<file path="src/rtl/mc_control_pkg.sv">
// Shared types and constants for the multi-cycle control sequencer:
// FSM states, instruction classes, opcodes, ALU codes and fault codes.
package mc_control_pkg;

  typedef enum logic [2:0] {
    IDLE   = 3'd0,
    FETCH  = 3'd1,
    DECODE = 3'd2,
    EXEC   = 3'd3,
    MEM    = 3'd4,
    WB     = 3'd5,
    FAULT  = 3'd6
  } state_t;

  typedef enum logic [2:0] {
    CL_R   = 3'd0,
    CL_BR  = 3'd1,
    CL_SW  = 3'd2,
    CL_LW  = 3'd3,
    CL_LUI = 3'd4,
    CL_I   = 3'd5
  } iclass_t;

  localparam logic [6:0] OP_R   = 7'b1110011;
  localparam logic [6:0] OP_BR  = 7'b1101011;
  localparam logic [6:0] OP_SW  = 7'b1100011;
  localparam logic [6:0] OP_LW  = 7'b1000011;
  localparam logic [6:0] OP_LUI = 7'b0110000;
  localparam logic [6:0] OP_I   = 7'b0011111;

  // R-type codes without a common mnemonic are named after their funct3.
  localparam logic [3:0] ALU_F000  = 4'b0000;
  localparam logic [3:0] ALU_OR    = 4'b0001;
  localparam logic [3:0] ALU_XOR   = 4'b0010;
  localparam logic [3:0] ALU_F101  = 4'b0011;
  localparam logic [3:0] ALU_F110  = 4'b0100;
  localparam logic [3:0] ALU_SUB   = 4'b0101;
  localparam logic [3:0] ALU_ADD   = 4'b0110;
  localparam logic [3:0] ALU_F111  = 4'b0111;
  localparam logic [3:0] ALU_CMPEQ = 4'b1000;
  localparam logic [3:0] ALU_CMPLT = 4'b1001;
  localparam logic [3:0] ALU_LUI   = 4'b1100;

  localparam logic [1:0] FLT_NONE    = 2'b00;
  localparam logic [1:0] FLT_ILLEGAL = 2'b01;
  localparam logic [1:0] FLT_IMEM    = 2'b10;
  localparam logic [1:0] FLT_DMEM    = 2'b11;

endpackage

</file>
<file path="src/rtl/mc_alu_decode.sv">
// Combinational instruction decoder: opcode/funct3/bit30 to ALU control,
// operand select, writeback source, instruction class and illegal flag.
module mc_alu_decode
  import mc_control_pkg::*;
(
  input  logic [6:0] i_opcode,
  input  logic [2:0] i_funct3,
  input  logic       i_bit30,
  output logic [3:0] o_alu_control,
  output logic       o_alusrc,
  output logic       o_mem_to_reg,
  output iclass_t    o_class,
  output logic       o_illegal
);

  always_comb begin
    o_alu_control = ALU_F000;
    o_alusrc      = 1'b0;
    o_mem_to_reg  = 1'b0;
    o_class       = CL_R;
    o_illegal     = 1'b0;
    case (i_opcode)
      OP_R: begin
        o_class = CL_R;
        if (i_bit30) begin
          o_alu_control = ALU_SUB;
        end else begin
          case (i_funct3)
            3'b000:  o_alu_control = ALU_F000;
            3'b001:  o_alu_control = ALU_ADD;
            3'b010:  o_alu_control = ALU_OR;
            3'b100:  o_alu_control = ALU_XOR;
            3'b101:  o_alu_control = ALU_F101;
            3'b110:  o_alu_control = ALU_F110;
            3'b111:  o_alu_control = ALU_F111;
            default: o_illegal     = 1'b1;
          endcase
        end
      end
      OP_BR: begin
        o_class = CL_BR;
        case (i_funct3)
          3'b000:  o_alu_control = ALU_CMPEQ;
          3'b001:  o_alu_control = ALU_CMPLT;
          default: o_illegal     = 1'b1;
        endcase
      end
      OP_SW, OP_LW: begin
        o_class       = (i_opcode == OP_LW) ? CL_LW : CL_SW;
        o_alusrc      = 1'b1;
        o_mem_to_reg  = (i_opcode == OP_LW);
        o_alu_control = ALU_ADD;
        o_illegal     = (i_funct3 != 3'b010);
      end
      OP_LUI: begin
        o_class       = CL_LUI;
        o_alu_control = ALU_LUI;
        o_alusrc      = 1'b1;
      end
      OP_I: begin
        o_class  = CL_I;
        o_alusrc = 1'b1;
        case (i_funct3)
          3'b000:  o_alu_control = ALU_ADD;
          3'b001:  o_alu_control = ALU_OR;
          3'b010:  o_alu_control = ALU_XOR;
          default: o_illegal     = 1'b1;
        endcase
      end
      default: o_illegal = 1'b1;
    endcase
  end

endmodule

</file>
<file path="src/rtl/mc_control_fsm.sv">
// Multi-cycle control sequencer FETCH/DECODE/EXEC/MEM/WB with memory timeouts.
// Define MC_CONTROL_PERF_EN to add the instret and stall_cnt counters.
module mc_control_fsm
  import mc_control_pkg::*;
#(
  parameter int MEM_TIMEOUT = 16,
  parameter int CNT_W       = 8
) (
  input  logic        clk,
  input  logic        rst_n,
  input  logic        run,
  input  logic [31:0] instr,
  output logic        imem_req,
  input  logic        imem_ready,
  input  logic        dmem_ready,
  input  logic        branch_taken,
  output logic        ir_we,
  output logic        pc_we,
  output logic        pc_sel,
  output logic [3:0]  alu_control,
  output logic        alusrc,
  output logic        mem_to_reg,
  output logic        reg_write,
  output logic        mem_read,
  output logic        mem_write,
  output logic        busy,
  output logic [1:0]  fault
`ifdef MC_CONTROL_PERF_EN
  ,
  output logic [31:0] instret,
  output logic [31:0] stall_cnt
`endif
);

  state_t     r_state, w_next_state, w_retire_state;
  logic [31:0] r_ir;
  logic [CNT_W-1:0] r_cnt;
  logic [1:0] r_fault, w_next_fault;
  logic [3:0] w_alu_control;
  logic       w_alusrc, w_mem_to_reg, w_illegal, w_timeout, w_stall, w_retire;
  iclass_t    w_class;
  logic       w_unused_ir;

  mc_alu_decode u_decode (
    .i_opcode      (r_ir[6:0]),
    .i_funct3      (r_ir[14:12]),
    .i_bit30       (r_ir[30]),
    .o_alu_control (w_alu_control),
    .o_alusrc      (w_alusrc),
    .o_mem_to_reg  (w_mem_to_reg),
    .o_class       (w_class),
    .o_illegal     (w_illegal)
  );

  assign w_unused_ir    = &{1'b0, r_ir[31], r_ir[29:15], r_ir[11:7]};
  assign w_timeout      = (r_cnt == CNT_W'(MEM_TIMEOUT - 1));
  assign w_retire_state = run ? FETCH : IDLE;
  assign w_stall        = ((r_state == FETCH) && !imem_ready) ||
                          ((r_state == MEM) && !dmem_ready);
  assign w_retire       = ((r_state == EXEC) && (w_class == CL_BR)) ||
                          ((r_state == MEM) && (w_class == CL_SW) && dmem_ready) ||
                          (r_state == WB);
  assign fault          = r_fault;

  always_ff @(posedge clk or negedge rst_n) begin
    if (!rst_n) begin
      r_state <= IDLE;
      r_ir    <= '0;
      r_cnt   <= '0;
      r_fault <= FLT_NONE;
    end else begin
      r_state <= w_next_state;
      r_fault <= w_next_fault;
      if ((r_state == FETCH) && imem_ready) r_ir <= instr;
      if (w_next_state != r_state) r_cnt <= '0;
      else if (w_stall)            r_cnt <= r_cnt + CNT_W'(1);
    end
  end

  // Ready on the limit cycle beats the timeout.
  always_comb begin
    w_next_state = r_state;
    w_next_fault = r_fault;
    case (r_state)
      IDLE:   if (run) w_next_state = FETCH;
      FETCH: begin
        if (imem_ready) w_next_state = DECODE;
        else if (w_timeout) begin
          w_next_state = FAULT;
          w_next_fault = FLT_IMEM;
        end
      end
      DECODE: begin
        if (w_illegal) begin
          w_next_state = FAULT;
          w_next_fault = FLT_ILLEGAL;
        end else begin
          w_next_state = EXEC;
        end
      end
      EXEC: begin
        if (w_class == CL_BR)                              w_next_state = w_retire_state;
        else if ((w_class == CL_SW) || (w_class == CL_LW)) w_next_state = MEM;
        else                                               w_next_state = WB;
      end
      MEM: begin
        if (dmem_ready) w_next_state = (w_class == CL_LW) ? WB : w_retire_state;
        else if (w_timeout) begin
          w_next_state = FAULT;
          w_next_fault = FLT_DMEM;
        end
      end
      WB:      w_next_state = w_retire_state;
      FAULT:   w_next_state = FAULT;
      default: w_next_state = IDLE;
    endcase
  end

  // Memory handshake: a request stays high every cycle until its ready is
  // seen high in the same cycle; ready outside a request cycle is ignored.
  always_comb begin
    imem_req    = 1'b0;
    ir_we       = 1'b0;
    pc_we       = 1'b0;
    pc_sel      = 1'b0;
    alu_control = 4'b0000;
    alusrc      = 1'b0;
    mem_to_reg  = 1'b0;
    reg_write   = 1'b0;
    mem_read    = 1'b0;
    mem_write   = 1'b0;
    busy        = 1'b0;
    if ((r_state == DECODE) || (r_state == EXEC) || (r_state == MEM) || (r_state == WB)) begin
      busy        = 1'b1;
      alu_control = w_alu_control;
      alusrc      = w_alusrc;
      mem_to_reg  = w_mem_to_reg;
    end
    case (r_state)
      FETCH: begin
        busy     = 1'b1;
        imem_req = 1'b1;
        ir_we    = imem_ready;
      end
      EXEC: begin
        if (w_class == CL_BR) begin
          pc_we  = 1'b1;
          pc_sel = branch_taken;
        end
      end
      MEM: begin
        mem_read  = (w_class == CL_LW);
        mem_write = (w_class == CL_SW);
        pc_we     = (w_class == CL_SW) && dmem_ready;
      end
      WB: begin
        reg_write = 1'b1;
        pc_we     = 1'b1;
      end
      default: ;
    endcase
  end

`ifdef MC_CONTROL_PERF_EN
  logic [31:0] r_instret, r_stall_cnt;

  always_ff @(posedge clk or negedge rst_n) begin
    if (!rst_n) begin
      r_instret   <= '0;
      r_stall_cnt <= '0;
    end else begin
      if (w_retire) r_instret   <= r_instret + 32'd1;
      if (w_stall)  r_stall_cnt <= r_stall_cnt + 32'd1;
    end
  end

  assign instret   = r_instret;
  assign stall_cnt = r_stall_cnt;
`else
  logic w_unused_retire;
  assign w_unused_retire = w_retire;
`endif

endmodule

</file>
<file path="config.mk">
export PLATFORM = asap7
export DESIGN_NAME = mc_control_fsm
export DESIGN_NICKNAME = d
export VERILOG_FILES = /design/src/rtl/mc_control_pkg.sv /design/src/rtl/mc_alu_decode.sv /design/src/rtl/mc_control_fsm.sv
export SDC_FILE = /design/constraint.sdc
export NUM_CORES = 1
export LEC_CHECK = 0
export BUFFER_PORTS_ARGS = -buffer_cell BUFx2_ASAP7_75t_R
export CAP_MARGIN = 5
export CORE_ASPECT_RATIO = 1.1
export CORE_MARGIN = 3
export CORE_UTILIZATION = 54
export CORNER = BC
export DETAILED_ROUTE_END_ITERATION = 8
export GPL_ROUTABILITY_DRIVEN = 1
export HOLD_SLACK_MARGIN = 3.0
export PLACE_DENSITY = 0.86
export SETUP_SLACK_MARGIN = 5.0
export SLEW_MARGIN = 20
export SYNTH_ARGS = -nofsm -noshare
export SYNTH_HDL_FRONTEND = slang
export SYNTH_HIERARCHICAL = 1
export SYNTH_MINIMUM_KEEP_SIZE = 0
export SYNTH_SLANG_ARGS = --single-unit
export TNS_END_PERCENT = 100
</file>
<file path="constraint.sdc">
# times in ps, capacitances in fF
create_clock -name clk -period 340 [get_ports clk]
set_input_delay 102 -clock clk [delete_from_list [all_inputs] [get_ports clk]]
set_output_delay 102 -clock clk [all_outputs]
set_load 10 [all_outputs]
</file>
### Word level (Yosys, flattened, before mapping)

Index checks and enable logic that the tools add are counted.
W data, S select, Z words.

| word-level totals | value |
|---|---|
| bits in registers | 44 |
| logic and storage cells | 101 |

| operators by class | value |
|---|---|
| $add $sub $neg | 1 |
| equality and inequality tests | 29 |
| mux-type cells | 46 |
| reductions and logical operators | 21 |

Operators with widths:

| kind | number |
|---|---|
| $eq A7 B7 Y1 const B | 4 |
| $mux W3 | 8 |
| $eq A3 B3 Y1 const B | 7 |
| $mux W1 | 21 |
| $pmux W3 S7 | 1 |
| $pmux W4 S5 | 1 |
| $pmux W3 S6 | 1 |
| $mux W8 | 2 |
| $eq A3 B2 Y1 const B | 5 |
| $pmux W3 S4 | 1 |
| $mux W2 | 5 |
| $eq A3 B1 Y1 const B | 3 |
| $pmux W3 S3 | 1 |
| $add A8 B1 Y8 const B | 1 |
| $eq A8 B4 Y1 const B | 1 |
| $ne A2 B2 Y1 const B | 4 |
| $pmux W4 S2 | 1 |
| $eq A7 B5 Y1 const B | 1 |
| $eq A7 B6 Y1 const B | 1 |
| $reduce_or A7 Y1 | 1 |
| $logic_not A3 Y1 | 2 |
| $pmux W2 S3 | 1 |
| $reduce_and A6 Y1 | 1 |
| $logic_or A1 B1 Y1 | 5 |
| other kinds (13) | 18 |

### Logic depth before layout (Yosys ltp)

Gate-level depths: netlist of the first run.

| logic depth | value |
|---|---|
| depth after elaboration | 10 |
| mapped depth | 11 |
| gate-level depth less buffers | 10 |

### Hierarchy

The synthesis of the first run kept the hierarchy.

Modules (own cells, without submodules):

| module | times used | cells an instance | area each (µm²) | sequential area each (µm²) |
|---|---|---|---|---|
| mc_control_fsm | 1 | 166 | 21.666 | 9.098 |
| mc_alu_decode | 1 | 45 | 4.214 | 0.000 |

### Least setup slack after synthesis of the first run

OpenSTA, ideal clock, no wires.

| timing | value |
|---|---|
| path kind | flip-flop to output port |
| start | reg r_ir[2] |
| end | out pc_we |
| data arrival time | 248.1 ps |
| slack | -10.1 ps |
| cell stages (with the launch flop) | 10 |
| buffers on the path | 1 |
| cell sequence | DFFASRHQNx1 -> INVx1 -> NOR2x1 -> AND3x1 -> BUFx6f -> AND2x2 -> OR2x2 -> INVx1 -> AND4x1 -> AO221x1 |

| on the way | value |
|---|---|
| word-level cells in the longest chain between the ends | 6 |
| elaborated cells on any way between the ends | 13 |
| those cells by class | eq/ne (7); mux (4); reduce/logical (2) |

Ends and longest elaborated chain:

| what | RTL line | source |
|---|---|---|
| start, declared | mc_control_fsm.sv:36 | `logic [31:0] r_ir;` |
| start signal, assigned | mc_control_fsm.sv:74 | `if ((r_state == FETCH) && imem_ready) r_ir <= instr;` |
| $eq A7 B7 Y1 | mc_alu_decode.sv:22 | `case (i_opcode)` |
| $reduce_or A2 Y1 | mc_alu_decode.sv:22 |  |
| $pmux W3 S4 * | mc_alu_decode.sv:22 |  |
| net w_class[1] | mc_control_fsm.sv:41 | `iclass_t w_class;` |
| $eq A3 B1 Y1 / $eq A3 B2 Y1 (equally long branches) | mc_control_fsm.sv:146, mc_control_fsm.sv:154 |  |
| $mux W1 / $logic_and A1 B1 Y1 (equally long branches) | mc_control_fsm.sv:146, mc_control_fsm.sv:154 |  |
| $pmux W1 S3 * | mc_control_fsm.sv:139 | `case (r_state)` |
| end, declared | mc_control_fsm.sv:18 | `output logic pc_we,` |

Mark *: on every way through the listed nets, which the timed path passes. The rest lies on a longest branch.

### Final worst setup path of the first run

| timing | value |
|---|---|
| start | reg r_ir[0] |
| end | out pc_we |

The elaborated chain is that of the path after synthesis.

==> reports/qor.log, run 1 <==
[outcome] status complete, but fails checks
[outcome] violations in the final reports setup timing
[global_routing] global-route wire length before repair 892 µm
[setup_path] sort of element at the start of the critical path flop
[sta] Worst Skew 4.01 ps
[clocking] clock-pin transition on the worst setup and hold timing paths 31 ps
[floorplanning] die area 167 µm²
[global_routing] global-route usage over all layers 3.94%
[synthesis] Yosys warnings 33
[placed_design] estimated wirelength of the detail-placed design 416 µm
[layout] antenna fix cells 0
[clocking] worst-skew pair later-pin latency 37 ps
[floorplanning] effective utilization at floorplan 56.4%
[layout] share of post-route cells with drive strength above 1 39.9%
[synthesis] cell taking the most area after synthesis DFFASRHQNx1
[detailed_routing] count of antenna-violating nets left after detailed routing 0
[synthesis] post-synth cell types 35
[floorplanning] IO Count 54
[sta] final worst path period share 103%
[detailed_routing] Wirelength per Cell 1.67 µm
[sta] Worst Max-Slew Pin Slew 82.4 ps
[min_path] path category of the worst min-delay check flop to flop
[clocking] Max clock buf depth 2
[synthesis] top cell type's share of synthesized area 35.2%
[floorplanning] placeable core area 45.9 µm²
[sta] final critical path time including I/O delays and setup 351 ps
[layout] nets 320
[detailed_routing] overall via count from detail_route 2,056
[layout] Finished Layout Cells 333
[layout] count of filler cells inserted in the layout 231
[synthesis] flip-flop and latch count after synthesis 24
[floorplanning] die outline height 13.3 µm
[synthesis] Netlist Area Pre-Place 25.9 µm²
[job] count of max-cap constraint violations 0
[global_routing] maximum number of pins on one net before global-route repair 25
[sta] final worst-path setup slack -10.9 ps
[setup_path] critical path fanouts, max 4
[detailed_routing] Starting DRT DRC Count 83
[placed_design] placed cell count 316
[floorplanning] cell row count 26
[setup_path] required time worst endpoint 238 ps
[power_and_ir_drop] leakage dissipation 0.0182 µW
[setup_path] critical path class flop to primary output
[sta] unrepaired setup endpoints after global routing yes
[power_and_ir_drop] worst supply voltage drop on vdd 3.50 mV
[sta] Final Hold Violating Endpoints 0
[power_and_ir_drop] total power density per cell area 20,500 nW/µm²
[clocking] CTS root buffer BUFx2
[sta] Final setup violation count 3
[sta] worst-case headroom to the max-slew limit 74.3%
[synthesis] post-synthesis average cell area 0.123 µm²
[clocking] number of buffers added by the clock tree synthesis step 3
[layout] layout overhead on the synthesized area 27.0%
[clocking] TritonCTS clock tree done
[synthesis] instance count of the mapped netlist 211
[clocking] Post-CTS Hold Buffers 0
[detailed_routing] Residual DRC 0
[setup_path] CP Capture Type primary output
[setup_path] Worst Path Arrival 249 ps
[detailed_routing] post-DR vias/cell 6.17
[detailed_routing] Routed WL 555 µm
[global_routing] Overflow after GRT 0
[floorplanning] floorplan die width 12.6 µm
[setup_path] reg2reg setup slack 31 ps
[synthesis] share of the yosys chip area belonging to registers 35.2%
[clocking] H-tree levels 1
[sta] Max Slew Vio Count 0
[placed_design] total placed instance area 30.6 µm²
[global_routing] vias in the first global route 1,911
[clocking] TritonCTS Sinks 24
[sta] Max Clock Freq 2850 MHz
[sta] total negative setup slack -21.5 ps
[placed_design] port buffer count 32
[layout] total non-filler cell area in the finished layout 32.9 µm²
[synthesis] dominant cells by area after synthesis DFFASRHQNx1 35%, AO21x1 8.8%, NOR2x1 6.8%, AND3x1 5.1%, INVx1 4.9%
[detailed_routing] number of detailed-route iterations in the first pass 4
[placed_design] Placer Congestion 0.547
## power breakdown
part           leakage [µW]  switching (µW)  total (µW)  internal (µW)
logic                0.0153             261         457            197
registers           0.00264            29.8         170            140
clock network      0.000179            33.4        47.2           13.8
## metrics by stage
| stage | hold WS (ps) | power, µW | worst slack, ps | utilization [%] |
|---|---|---|---|---|
| floorplan | 50.8 | 523 | 9.49 | - |
| global placement | 47.9 | 569 | 9.53 | 66.8 |
| detailed placement | 48.3 | 574 | 9.30 | 66.8 |
| CTS | 48.6 | 656 | -10.1 | 70.6 |
| global route | 50.4 | 698 | -18.4 | 71.6 |
| finish | 48.7 | 675 | -10.9 | 71.6 |
## synthesized netlist by cell type
cell	instances
OR3x2	2
BUFx2	7
OR4x1	3
AO32x1	3
OA21x2	7
AND4x2	3
OR5x1	1
DFFASRHQNx1	24
NOR3x1	2
AO21x1	26
AND4x1	3
AO221x2	1
AOI21x1	1
AND2x2	14
BUFx6f	1
MAJx2	1
XNOR2x2	1
OR2x2	5
AO211x2	1
OA211x2	2
AND3x2	1
XNOR2x1	1
INVx3	1
OR4x2	2
OR3x1	7
NAND2x1	14
AND5x1	3
XOR2x2	4
AOI22x1	1
AND3x1	15
TIEHIx1	1
AO221x1	3
NOR2x1	20
OAI21x1	1
INVx1	29
## repair_timing
item | CTS | global route
setup buffers | 8 | 5
setup endpoints to repair | 7 | 6
pin swaps | 8 | 4
gates resized for setup | 18 | 3
## final cells by class
class / count / area (µm²) / share of cell area (%)
clock inverters: 1 / 0.0729 / 0.222
inverters: 30 / 1.44 / 4.39
well taps: 52 / 1.52 / 4.61
tie cells: 24 / 1.05 / 3.19
clock buffers: 3 / 0.219 / 0.665
repair buffers: 51 / 4.23 / 12.9
multi-input cells: 148 / 15.2 / 46.4
flip-flops and latches: 24 / 9.10 / 27.7
## per-layer routing
metal	GRT usage, %	routed length (µm)	vias to the layer above
M1	-	-	834
M2	8.62	211	1091
M3	7.57	261	112
M4	1.10	52	19
M5	1.88	30	0
M6	0	0	0
M7	0	0	-
## final timing paths
kind | startpoint | to | cells after the start
worst min register to register | fault[0] | fault[0] | 2
worst max-delay path | r_ir[0] | pc_we | 10
worst max register to register | r_ir[0] | r_cnt[5] | 11
max in group asynchronous | rst_n | r_cnt[4] | 1
min in group asynchronous | rst_n | r_state[0] | 1
worst min-delay path | fault[0] | fault[0] | 2
## cell families after synthesis
logic type	after synthesis	synth area share, %
AO/OA/AOI/OAI	46	18.5
XOR/XNOR	6	3.77
adder cells (fa/ha/maj)	1	0.507
buffers and inverters	38	7.72
flip-flops	24	35.2
other	1	0.169
AND/OR/NAND/NOR	95	34.2
## layout by cell type, fill, tap and decap left out, types with 2 or more instances in the layout
cell type,instances
AND2x2,14
AND3x1,15
AND4x2,5
AND5x2,2
AO21x1,26
AO221x1,2
AO221x2,2
AO32x1,3
BUFx2,31
BUFx3,20
BUFx6f,3
DFFASRHQNx1,24
INVx1,22
INVx2,7
INVx3,2
NAND2x1,14
NOR2x1,20
NOR3x1,2
OA211x2,2
OA21x2,7
OR2x2,5
OR3x1,7
OR3x2,2
OR4x1,3
OR4x2,2
TIEHIx1,24
XOR2x2,4
## worst max-delay path: stages, from the launching register on
cell         delay [ps]
DFFASRHQNx1          50
INVx2                10
BUFx3                14
NOR2x1                8
AND4x2               32
OR2x2                18
INVx2                 8
NAND2x1              13
NOR2x1               11
AO221x2              28
BUFx6f               16
## sequential cells by signal, summed over array words and instances (netlist names)
name     flops
r_cnt        8
r_ir        11
r_state      3
fault        2
(Power assumes the default switching activity.)
==> inputs of run 2 (changes only) <==
CORE_ASPECT_RATIO = 2   (was 1.1)
clock period = 369 ps   (was 340 ps; I/O delays follow)
==> run 2 against run 1 <==
Effect of this change: the run now ends clean; cell count rose by 4.2%; worst hold slack got worse by 0.31 ps; routed wire length rose by 3.8%; via count fell by 0.29%; clock power rose by 10%; setup slack improved by 21 ps; sequential power fell by 9%.
==> reports/qor.log, run 2 (synthesis results as in run 1) <==
[detailed_routing] wl on M2 185 µm
[layout] antenna fix cells 0
[placed_design] estimated wirelength of the detail-placed design 459 µm
[power_and_ir_drop] share of total power in combinational logic 66.7%
[min_path] path category of the worst min-delay check flop to flop
[power_and_ir_drop] worst supply voltage drop on vdd 6.77 mV
[clocking] CTS root buffer BUFx2
[floorplanning] die area 172 µm²
[job] count of max-cap constraint violations 0
[power_and_ir_drop] internal power contribution 325 µW
[layout] nets 316
[layout] multi-input logic area 15.2 µm²
[power_and_ir_drop] overall power of the completed layout 622 µW
[setup_path] CP Capture Type primary output
[layout] final core utilization 71.7%
[layout] share of post-route cells with drive strength above 1 37.5%
[setup_path] critical path's largest stage delay 51 ps
[detailed_routing] overall via count from detail_route 2,050
[detailed_routing] routed wire length on M3 311 µm
[sta] final worst path period share 97.1%
[sta] total negative setup slack 0 ps
[layout] commonest non-fill, non-tap cell in the layout BUFx2
[layout] leading cell types in the layout, fill and taps excluded 32 x BUFx2, 26 x AO21x1, 24 x INVx1, 24 x DFFASRHQNx1, 24 x TIEHIx1
[power_and_ir_drop] leakage dissipation 0.0176 µW
[power_and_ir_drop] Sw Share 47.7%
[layout] count of filler cells inserted in the layout 233
[floorplanning] IO Count 54
[global_routing] maximum number of pins on one net before global-route repair 25
[sta] Worst Skew 3.35 ps
[sta] Worst Max-Slew Pin Slew 77.0 ps
[detailed_routing] sum of M4 wire segment lengths after detailed routing 60 µm
[global_routing] Overflow after GRT 0
[sta] final critical path time including I/O delays and setup 358 ps
[power_and_ir_drop] total power density per cell area 18,900 nW/µm²
[floorplanning] placeable core area 45.9 µm²
[layout] register with the highest flop count r_ir
[detailed_routing] Residual DRC 0
[layout] flip-flop count of the largest register, all copies and words added 11
[placed_design] Placer Congestion 0.489
[floorplanning] floorplan die width 10.9 µm
[setup_path] required time worst endpoint 258 ps
[power_and_ir_drop] part of the total power dissipated in sequential elements 24.9%
[detailed_routing] post-DR vias/cell 5.91
[clocking] TritonCTS clock tree done
[clocking] number of buffers added by the clock tree synthesis step 3
[setup_path] Crit-path slowest cell DFFASRHQNx1
[setup_path] ordered cell list for the critical path INVx2, INVx1, AND5x2, OR2x2, OR2x2, INVx1, AND4x1, AO221x1, BUFx6f
[detailed_routing] Routed WL 576 µm
[detailed_routing] number of detailed-route iterations in the first pass 2
[floorplanning] cell row count 35
[global_routing] vias in the first global route 1,956
[floorplanning] effective utilization at floorplan 56.4%
[setup_path] Worst Path Arrival 248 ps
[global_routing] global-route usage over all layers 3.88%
[clocking] Max clock buf depth 2
[setup_path] critical path fanouts, max 6
[setup_path] critical path class flop to primary output
[detailed_routing] count of antenna-violating nets left after detailed routing 0
[sta] Max Slew Vio Count 0
[sta] Final Hold Violating Endpoints 0
[sta] Final setup violation count 0
[sta] Max Clock Freq 2790 MHz
[outcome] status finished, final reports clean
[floorplanning] die outline height 15.8 µm
[layout] layout overhead on the synthesized area 27.3%
[clocking] TritonCTS Sinks 24
[clocking] worst-skew pair later-pin latency 36 ps
[layout] Largest regs r_ir (11), r_cnt (8), r_state (3)
[clocking] H-tree levels 1
[detailed_routing] Wirelength per Cell 1.66 µm
[sta] worst-case headroom to the max-slew limit 76.0%
[placed_design] port buffer count 32
[detailed_routing] Starting DRT DRC Count 58
[clocking] clock-pin transition on the worst setup and hold timing paths 29 ps
[power_and_ir_drop] net load switching power 297 µW
[sta] unrepaired setup endpoints after global routing yes
[layout] Register Area 9.10 µm²
[setup_path] sort of element at the start of the critical path flop
[power_and_ir_drop] Clk network pwr share 8.4%
[clocking] Post-CTS Hold Buffers 0
[global_routing] global-route wire length before repair 905 µm
[run 2: changes by cell type in the layout (fill, tap and decap cells not counted), moves of 2 or more]
cell / change
BUFx6f: -2
INVx1: +2
INVx2: -2
BUFx3: -3
[run 2: path summary, 6_finish.rpt]
check | slack (ps) | to | cells after the start | start
max in group asynchronous | 269 | r_state[2] | 1 | rst_n
min in group asynchronous | 79 | r_cnt[4] | 1 | rst_n
max | 11 | pc_we | 9 | r_ir[5]
max reg2reg | 59 | r_cnt[6] | 11 | r_ir[2]
min reg2reg | 48 | fault[0] | 2 | fault[0]
min | 48 | fault[0] | 2 | fault[0]
[run 2: what timing repair did]
action,4_1_cts,5_1_grt
setup endpoints to repair,3,3
pin swaps,0,6
resized for setup,10,4
setup buffers,4,6
[run 2: worst max-delay path: cells and delay by family (launching register included)]
kind,cells,cell delay [ps]
flops,1,51
simple gates,4,89
compound gates,1,22
buf+inv,4,47
[run 2: power by group through the flow]
stage          Sequential, µW  Clock [µW]  Combinational (µW)
6_report                  155        52.1                 415
3_5_place_dp              157           0                 372
5_1_grt                   157        55.4                 432
4_1_cts                   154        53.1                 393
3_3_place_gp              157           0                 368
2_1_floorplan             155           0                 326
[run 2: metrics by stage]
stage	setup WS (ps)	cells	hold WS [ps]	instance area (µm²)
after floorplan	10.2	234	50.8	26.9
after global placement	30.9	333	47.7	31.0
after detailed placement	31.5	333	48.1	31.0
after CTS	5.10	341	48.7	32.3
after global routing	3.21	347	50.6	33.0
final	10.6	347	48.4	33.0
[run 2: cell type report]
cell class / instances / area share (%)
clock buffer: 4 / 1.19
inverter: 30 / 4.29
multi-input combinational: 148 / 46.2
sequential: 24 / 27.6
tap: 70 / 6.19
tie: 24 / 3.19
timing repair buffer: 47 / 11.4
[run 2: layer usage]
metal  part of all wire (%)  up-vias  track usage (%)
M5                      3.5        0             1.04
M1                        -      825                -
M3                       54      101             8.97
M4                       10       18             1.87
M7                        0        -                0
M2                       32     1106             6.76
M6                        0        0                0
==> inputs of run 3 (changes only) <==
PLACE_DENSITY = 0.91   (was 0.86)
==> run 3 against run 2 <==
Effect of this change: design area down 0.53%; global-route usage barely moved; routed wire length increased by 0.35%; clock power decreased by 26%; die area did not move; power fell by 3.6%; largest power group unchanged.
==> reports/qor.log, run 3 (synthesis results as in run 1) <==
[outcome] status finished, final reports clean
[clocking] TritonCTS clock tree done
[sta] Worst Skew 3.37 ps
[setup_path] RR Endpoint r_cnt[5]
[placed_design] total placed instance area 31.0 µm²
[global_routing] vias in the first global route 1,964
[power_and_ir_drop] internal power contribution 307 µW
[clocking] CTS root buffer BUFx2
[detailed_routing] Wirelength per Cell 1.67 µm
[sta] final worst path period share 97.1%
[setup_path] Worst Path Arrival 248 ps
[detailed_routing] count of antenna-violating nets left after detailed routing 0
[floorplanning] effective utilization at floorplan 56.4%
[floorplanning] cell row count 35
[clocking] number of buffers added by the clock tree synthesis step 3
[sta] Worst Max-Slew Pin Slew 83.8 ps
[power_and_ir_drop] overall power of the completed layout 600 µW
[layout] register with the highest flop count r_ir
[floorplanning] die outline height 15.8 µm
[setup_path] sort of element at the start of the critical path flop
[layout] total non-filler cell area in the finished layout 32.8 µm²
[placed_design] Placer Congestion 0.494
[sta] Final Hold Violating Endpoints 0
[detailed_routing] post-DR vias/cell 5.95
[clocking] Post-CTS Hold Buffers 0
[layout] leading cell types in the layout, fill and taps excluded 32 x BUFx2, 26 x AO21x1, 24 x INVx1, 24 x DFFASRHQNx1, 24 x TIEHIx1
[power_and_ir_drop] worst supply voltage drop on vdd 7.03 mV
[setup_path] critical path fanouts, max 4
[power_and_ir_drop] Clk network pwr share 6.5%
[clocking] TritonCTS Sinks 24
[setup_path] required time worst endpoint 258 ps
[global_routing] global-route usage over all layers 3.84%
[setup_path] reg2reg setup slack 58 ps
[detailed_routing] overall via count from detail_route 2,058
[layout] share of post-route cells with drive strength above 1 37.3%
[detailed_routing] Routed WL 578 µm
[setup_path] CP Capture Type primary output
[setup_path] r2r worst-path depth 11
[placed_design] estimated wirelength of the detail-placed design 453 µm
[placed_design] worst setup slack after placement 30.4 ps
[setup_path] critical path class flop to primary output
[layout] antenna fix cells 0
[sta] total negative setup slack 0 ps
[sta] Max Clock Freq 2790 MHz
[power_and_ir_drop] net load switching power 292 µW
[clocking] Max clock buf depth 2
[floorplanning] IO Count 54
[floorplanning] placeable core area 45.9 µm²
[layout] layout overhead on the synthesized area 26.6%
[min_path] Hold Crit Depth 2
[detailed_routing] Residual DRC 0
[global_routing] maximum number of pins on one net before global-route repair 25
[floorplanning] floorplan die width 10.9 µm
[global_routing] global-route wire length before repair 892 µm
[detailed_routing] number of detailed-route iterations in the first pass 4
[sta] Max Slew Vio Count 0
[sta] final worst-path setup slack 10.8 ps
[sta] final critical path time including I/O delays and setup 358 ps
[power_and_ir_drop] share of total power in combinational logic 67.1%
[power_and_ir_drop] total power density per cell area 18,300 nW/µm²
[clocking] worst-skew pair later-pin latency 36 ps
[job] count of max-cap constraint violations 0
[layout] flip-flop count of the largest register, all copies and words added 11
[min_path] path category of the worst min-delay check flop to flop
[layout] commonest non-fill, non-tap cell in the layout BUFx2
[detailed_routing] wl on M2 190 µm
[floorplanning] die area 172 µm²
[sta] Final setup violation count 0
[setup_path] worst reg2reg startpoint r_ir[1]
[layout] Register Area 9.10 µm²
[sta] worst-case headroom to the max-slew limit 73.8%
[global_routing] Overflow after GRT 0
[detailed_routing] sum of M4 wire segment lengths after detailed routing 54 µm
[min_path] beginning of the worst hold path fault[0]
[power_and_ir_drop] part of the total power dissipated in sequential elements 26.5%
[layout] count of filler cells inserted in the layout 244
[power_and_ir_drop] Sw Share 48.8%
[clocking] clock-pin transition on the worst setup and hold timing paths 28 ps
[power_and_ir_drop] leakage dissipation 0.0176 µW
[layout] nets 316
[clocking] H-tree levels 1
[layout] multi-input logic area 15.2 µm²
[layout] Largest regs r_ir (11), r_cnt (8), r_state (3)
[sta] unrepaired setup endpoints after global routing no
[detailed_routing] Starting DRT DRC Count 91
[detailed_routing] routed wire length on M3 306 µm
[placed_design] port buffer count 32
[min_path] hold path endpoint fault[0]
## run 3: cell count changes in the layout (fill, tap and decap cells not counted), sizes merged
| cell | before | now |
|---|---|---|
| BUF | 51 | 50 |
## run 3: layer usage
| layer | share of wire (%) | track usage (%) | up-vias |
|---|---|---|---|
| M6 | 0 | 0 | 0 |
| M5 | 4.5 | 1.53 | 0 |
| M2 | 33 | 7.02 | 1097 |
| M1 | - | - | 824 |
| M3 | 53 | 8.49 | 122 |
| M4 | 9.3 | 1.50 | 15 |
| M7 | 0 | 0 | - |
## run 3: timing repair
item                                    4_1_cts  5_1_grt
setup buffers                                 4        7
gates cloned                                  0        0
endpoints found under the setup margin        3        3
pin swaps                                     0        5
gates resized for setup                      10        4
## run 3: power groups by stage
| stage | combinational (µW) | sequential [µW] | clock, µW |
|---|---|---|---|
| after floorplan | 326 | 155 | 0 |
| after global placement | 360 | 161 | 0 |
| after detailed placement | 365 | 161 | 0 |
| after CTS | 386 | 158 | 39.3 |
| after global routing | 418 | 161 | 42.3 |
| final | 402 | 159 | 38.7 |
## run 3: worst max path at each step
stage	start	end	slack, ps	cells after the start
after floorplan	r_ir[2]	pc_we	10	9
after global placement	r_ir[3]	pc_we	33	9
after detailed placement	r_ir[0]	pc_we	30	9
after CTS	r_ir[0]	pc_we	5	9
after global routing	r_ir[1]	pc_we	4	9
final	r_ir[1]	pc_we	11	9
## run 3: metrics by stage
stage | util [%] | hold WS (ps) | cells
final | 71.4 | 52.0 | 346
after global routing | 71.4 | 52.6 | 346
after CTS | 69.7 | 51.7 | 339
after detailed placement | 67.4 | 51.3 | 332
after global placement | 67.4 | 47.8 | 332
after floorplan | - | 50.8 | 234
## run 3: cell type report
class                           instances  area share (%)
Multi-Input combinational cell        148            46.4
Sequential cell                        24            27.8
Timing Repair Buffer                   47            11.4
Tap cell                               70            6.23
Inverter                               30            4.31
Tie cell                               24            3.20
Clock buffer                            3           0.667
## run 3: worst max-delay path: stages, from the launching register on
cell	delay, ps
DFFASRHQNx1	51
INVx2	10
AND3x4	23
AND5x2	18
OR2x2	18
OR2x2	20
INVx1	7
AND4x1	22
AO221x1	21
BUFx6f	17
